===== config.mk =====
export PLATFORM = asap7
export DESIGN_NAME = rom_port_arbiter
export DESIGN_NICKNAME = d
export VERILOG_FILES = /design/src/rtl/rom_arb_pkg.sv /design/src/rtl/rom_arb_starve_ctr.sv /design/src/rtl/rom_port_arbiter.sv
export SDC_FILE = /design/constraint.sdc
export NUM_CORES = 1
export LEC_CHECK = 0
export ABC_AREA = 1
export BUFFER_PORTS_ARGS = -buffer_cell BUFx2_ASAP7_75t_R
export CAP_MARGIN = 30
export CORE_MARGIN = 1.2
export CORE_UTILIZATION = 56
export CORNER = WC
export CTS_CLUSTER_DIAMETER = 50
export DETAILED_ROUTE_END_ITERATION = 16
export PLACE_DENSITY = 0.91
export RECOVER_POWER = 25
export SETUP_SLACK_MARGIN = 20.0
export SLEW_MARGIN = 20
export SYNTH_ARGS = -nofsm -noshare
export SYNTH_HDL_FRONTEND = slang
export SYNTH_SLANG_ARGS = --single-unit
export TNS_END_PERCENT = 50

===== constraint.sdc =====
# times in ps, capacitances in fF
create_clock -name clk -period 650 [get_ports clk]
set_input_delay 130 -clock clk [delete_from_list [all_inputs] [get_ports clk]]
set_output_delay 130 -clock clk [all_outputs]
set_load 5 [all_outputs]

===== src/rtl/rom_arb_pkg.sv =====
// Shared constants, owner encoding and grant-to-owner helper for the ROM port arbiter.
package rom_arb_pkg;

  localparam int unsigned ROM_ADDR_W = 10;
  localparam int unsigned ROM_DATA_W = 32;

  typedef enum logic [1:0] {
    OWN_NONE = 2'd0,
    OWN_IF   = 2'd1,
    OWN_DBG  = 2'd2
  } rom_own_t;

  // Grants are mutually exclusive, so the order of the tests is immaterial.
  function automatic rom_own_t own_from_grant(input logic if_gnt, input logic dbg_gnt);
    if (dbg_gnt)     return OWN_DBG;
    else if (if_gnt) return OWN_IF;
    else             return OWN_NONE;
  endfunction

endpackage


===== src/rtl/rom_arb_starve_ctr.sv =====
// Saturating count of consecutive denied DBG cycles; force_o makes DBG win once the limit is hit.
module rom_arb_starve_ctr #(
  parameter int unsigned STARVE_LIMIT = 4
) (
  input  logic clk,
  input  logic rst,
  input  logic dbg_req_i,
  input  logic dbg_gnt_i,
  output logic force_o
);

  localparam int unsigned          CNT_W = $clog2(STARVE_LIMIT + 1);
  localparam logic [CNT_W-1:0]     LIMIT = CNT_W'(STARVE_LIMIT);

  logic [CNT_W-1:0] cnt_q, cnt_d;

  always_comb begin
    cnt_d = cnt_q;
    if (!dbg_req_i || dbg_gnt_i) begin
      cnt_d = '0;
    end else if (cnt_q != LIMIT) begin
      cnt_d = cnt_q + CNT_W'(1);
    end
  end

  // NOTE: state registers use non-blocking assignments so every flop samples pre-edge values.
  always_ff @(posedge clk) begin
    if (rst) cnt_q <= '0;
    else     cnt_q <= cnt_d;
  end

  assign force_o = dbg_req_i && (cnt_q == LIMIT);

endmodule


===== src/rtl/rom_port_arbiter.sv =====
// Two-port (IF fixed priority, DBG secondary) arbiter in front of an external 1024x32 ROM.
// Define ROM_ARB_STARVE_EN to add the DBG starvation guard (bounded DBG wait).
module rom_port_arbiter
  import rom_arb_pkg::*;
#(
  parameter int unsigned ADDR_W       = ROM_ADDR_W,
  parameter int unsigned DATA_W       = ROM_DATA_W,
  parameter int unsigned STARVE_LIMIT = 4
) (
  input  logic              clk,
  input  logic              rst,
  input  logic              if_req,
  input  logic [ADDR_W-1:0] if_addr,
  output logic              if_gnt,
  output logic              if_rvalid,
  output logic [DATA_W-1:0] if_rdata,
  input  logic              dbg_req,
  input  logic [ADDR_W-1:0] dbg_addr,
  output logic              dbg_gnt,
  output logic              dbg_rvalid,
  output logic [DATA_W-1:0] dbg_rdata,
  output logic [ADDR_W-1:0] rom_addr,
  input  logic [DATA_W-1:0] rom_data_in
);

  rom_own_t          own_q, own_d;
  logic [DATA_W-1:0] if_rdata_q, dbg_rdata_q;
  logic              force_dbg;

`ifdef ROM_ARB_STARVE_EN
  rom_arb_starve_ctr #(
    .STARVE_LIMIT (STARVE_LIMIT)
  ) u_starve_ctr (
    .clk       (clk),
    .rst       (rst),
    .dbg_req_i (dbg_req),
    .dbg_gnt_i (dbg_gnt),
    .force_o   (force_dbg)
  );
`else
  assign force_dbg = 1'b0;
  // STARVE_LIMIT has no effect in the pure fixed-priority build.
  if (STARVE_LIMIT == 0) begin : g_starve_limit_unused
  end
`endif

  // Reset suppresses both grants so nothing is captured during or straight after reset.
  always_comb begin
    if_gnt  = 1'b0;
    dbg_gnt = 1'b0;
    if (!rst) begin
      if (force_dbg)   dbg_gnt = 1'b1;
      else if (if_req) if_gnt  = 1'b1;
      else             dbg_gnt = dbg_req;
    end
  end

  assign rom_addr = dbg_gnt ? dbg_addr : if_addr;
  assign own_d    = own_from_grant(if_gnt, dbg_gnt);

  always_ff @(posedge clk) begin
    if (rst) begin
      own_q       <= OWN_NONE;
      if_rdata_q  <= '0;
      dbg_rdata_q <= '0;
    end else begin
      own_q <= own_d;
      if (if_gnt)  if_rdata_q  <= rom_data_in;
      if (dbg_gnt) dbg_rdata_q <= rom_data_in;
    end
  end

  assign if_rvalid  = (own_q == OWN_IF);
  assign dbg_rvalid = (own_q == OWN_DBG);
  assign if_rdata   = if_rdata_q;
  assign dbg_rdata  = dbg_rdata_q;

endmodule


### After elaboration in Yosys (flattened, before gate mapping)

Index checks and enable logic that the tools add are counted.

| operators by class | value |
|---|---|
| equal/unequal tests | 2 |
| muxes and demuxes | 7 |
| reduce and logical (&&, ||, !) cells | 1 |

Operators by type and width:

| operator | count |
|---|---|
| 10-bit two-way mux | 1 |
| 1-bit two-way mux | 5 |
| 2-bit by 1-bit == test with 1-bit output, second input constant | 1 |
| 2-bit == test, second input constant | 1 |
| 2-bit two-way mux | 1 |
| 2-bit OR reduction | 1 |

| storage, ports and cells | value |
|---|---|
| flip-flop bits (word level) | 66 |
| output and inout port bits | 78 |
| word-level logic and storage cells | 14 |

### Depth between registers and ports, before layout

| depth | value |
|---|---|
| word-level depth | 4 |
| gate-level depth with buffers | 6 |

### Worst setup path after synthesis

Ideal clock, no wire load.

| timing | value |
|---|---|
| path type | in2out |
| start point | input if_req |
| end point | output rom_addr[3] |
| data arrival time | 313.7 ps |
| required time | 520.0 ps |
| path slack | 206.3 ps |
| stages | 6 |
| path buffers | 2 |
| path through | BUFx12f > INVx5 > NAND2x1 > BUFx3 > OAI21x1 > NAND2x1 |

| between the ends | value |
|---|---|
| longest elaborated chain between the ends | 3 |

RTL lines:

| element | RTL line | text |
|---|---|---|
| start, declared | rom_port_arbiter.sv:12 | `input logic if_req,` |
| 1-bit two-way mux | rom_port_arbiter.sv:53 | `else if (if_req) if_gnt = 1'b1;` |
| 1-bit two-way mux | rom_port_arbiter.sv:51 | `if (!rst) begin` |
| 10-bit two-way mux | rom_port_arbiter.sv:58 | `assign rom_addr = dbg_gnt ? dbg_addr : if_addr;` |
| end, declared | rom_port_arbiter.sv:22 | `output logic [ADDR_W-1:0] rom_addr,` |

No other way between the ends.

### Worst setup path after layout

| timing | value |
|---|---|
| start point | input if_req |
| end point | output rom_addr[9] |

The elaborated chain is that of the path after synthesis.

==> results_dict.tcl <==
set metrics [dict create \
    status "finished, final reports clean" \
    clk_latency_ps 92 \
    dieWidth_um 11.80 \
    ctsResizeCount 0 \
    synth_simple_gate_area_share_pct 31.79 \
    drv_slew 0 \
    cts_sinks 66 \
    clk_path_buf_depth 2 \
    postSynthAreaPerCell_um2 0.1271 \
    critical_path_class "primary input to primary output" \
    grt-ovfl-total 0 \
    dpl.cell_count 572 \
    mostFrequentLayoutCell "BUFx2" \
    core_um2 85.76 \
    final_cells 589 \
    drc 0 \
    final_cell_area_um2 61.50 \
    cts_setup_buffers 0 \
    cts-htree-levels 3 \
    syn_to_final_growth_pct 24.39 \
    grt_max_degree 48 \
    cts_tree "built" \
    hold_viol 0 \
    synth.net_count 445 \
    gp_congestion 0.5217 \
    synth_cells 389 \
    place_area_um2 59.41 \
    hpwl_um 770.5 \
    synth_comb_area_leader "simple AND/OR/NAND/NOR gates" \
    synth_xor_area_share_pct 0 \
    fin_tns_setup_ps 0 \
    die_y_um 11.80 \
    max_freq_mhz 1747 \
    layout-drive-gt1-share_pct 36.47 \
    p_leak_nw 696.3 \
    routed_wl_um 997 \
    holdPathEnd "if_rdata[5]" \
    yosysWarnings 1 \
    drt_iter0_drc 63 \
    r2r-start "dbg_rdata[1]" \
    cts_made_buffers 9 \
    root_buffer "BUFx2" \
    netlist_area_um2 49.44 \
    rows 34 \
    layout_common_cells "BUFx2 (148), INVx1 (98), DFFHQNx1 (66)" \
    finalCritPeriodShare_pct 88.06 \
    max-cap-violations 0 \
    utilization_pct 71.71 \
    reg2reg_slack_ps 474 \
    fin_skew_ps 0 \
    antenna_cells 0 \
    yosysSeqAreaShare_pct 38.93 \
    power_density_nw_per_um2 3673 \
    tightest_slew_ps 298.1 \
    dieArea_um2 139.1 \
    cts.hold.buffers_added 0 \
    end_kind "primary output" \
    cp.arrival_ps 442 \
    track_usage_pct 9.054 \
    grt_pass1_vias 3640 \
    synth_compound_area_share_pct 15.81 \
    ys_ff_latch 66 \
    slew_headroom_pct 6.835 \
    initial_utilization_pct 57.65 \
    firstDrtPassIters 2 \
    cp-startpoint "if_req" \
    min_path_type "primary input to flop" \
    r2r_end "dbg_rdata[1]" \
    power_mw 0.2259 \
    max-vdd-ir-drop_mv 1.409 \
    rsz0062_at_grt "false" \
    clk_pin_slew_worst_paths_ps 55 \
    yosysUniqueCellTypes 16 \
    portBuffers 133 \
    io_pins 134 \
    min_from "rom_data_in[5]" \
    cp_max_fo 36 \
    finalSetupViolCount 0 \
    rr_worst_depth 3 \
    wl_per_cell_um 1.693 \
    detail-route-antenna-nets 0 \
    layout.nets 573 \
    grt_pass1_wl_mm 1.625 \
    synth_adder_area_share_pct 0 \
    hold_depth 3 \
    crit_required_ps 520 \
    min_period_ps 572.4 \
    cp-start-kind "primary input" \
    avgViaCountPerCell 5.879 \
    route.vias.total 3463 \
]
[power by group]
part / internal, mW / switching (mW)
Clock: 0.0355 / 0.0338
Combinational: 0.0185 / 0.0349
Sequential: 0.100 / 0.00242
[critical path, stage by stage]
cell     delay, ps
BUFx2           37
INVx5           42
NAND2x1        107
OAI21x1         37
NAND2x1         31
BUFx2           47
[worst max path at each step]
| stage | cells after the start | endpoint | slack [ps] |
|---|---|---|---|
| 6_report | 6 | rom_addr[9] | 78 |
| 2_1_floorplan | 6 | rom_addr[3] | 206 |
| 5_1_grt | 6 | rom_addr[5] | 66 |
| 3_3_place_gp | 6 | rom_addr[2] | 100 |
| 3_5_place_dp | 6 | rom_addr[5] | 86 |
| 4_1_cts | 6 | rom_addr[5] | 86 |
[logic make-up (layout without fill, tap and decap cells)]
family / count (synthesis) / in the layout
AND/OR/NAND/NOR: 124 / 124
buffers and inverters: 124 / 256
AO/OA/AOI/OAI: 75 / 75
flip-flops: 66 / 66
[metal layers]
layer  track usage, %  vias to the layer above  wire [um]
M1                  -                     1418          -
M2              18.37                     1752        352
M3              17.85                      223        449
M4              4.311                       70        133
M5              3.885                        0         61
M6                  0                        0          0
M7                  0                        -          0
[area by class of cell]
class | instances | area (um^2)
Multi-Input combinational cell | 199 | 23.53
Clock inverter | 2 | 0.1750
Clock buffer | 13 | 1.575
Inverter | 100 | 4.461
Tap cell | 68 | 1.983
Sequential cell | 66 | 19.25
Fill cell | 450 | 24.26
Timing Repair Buffer | 141 | 10.53
[flip-flops by register name, indices dropped and copies added (netlist names)]
register / count
if_rdata: 32
dbg_rdata: 32
own_q: 2
[synthesized netlist by cell type, drive strengths merged]
| library cell | number | area [um^2] |
|---|---|---|
| OAI21 | 10 | 1.166 |
| INV | 100 | 4.432 |
| NOR2 | 6 | 0.5832 |
| NAND3 | 42 | 6.736 |
| DFFHQN | 66 | 19.25 |
| BUF | 24 | 2.231 |
| NAND2 | 75 | 8.311 |
| AOI21 | 33 | 3.849 |
| AND2 | 1 | 0.08748 |
| AO21 | 32 | 2.799 |
[per-stage QoR]
step	setup WS (ps)	hold WS, ps
3_5_place_dp	85.82	98.04
4_1_cts	86.46	56.63
6_report	77.60	59.34
3_3_place_gp	100.4	97.50
5_1_grt	66.14	50.08
2_1_floorplan	206.3	95.13
Note: power is estimated with default switching activity, not from simulation.
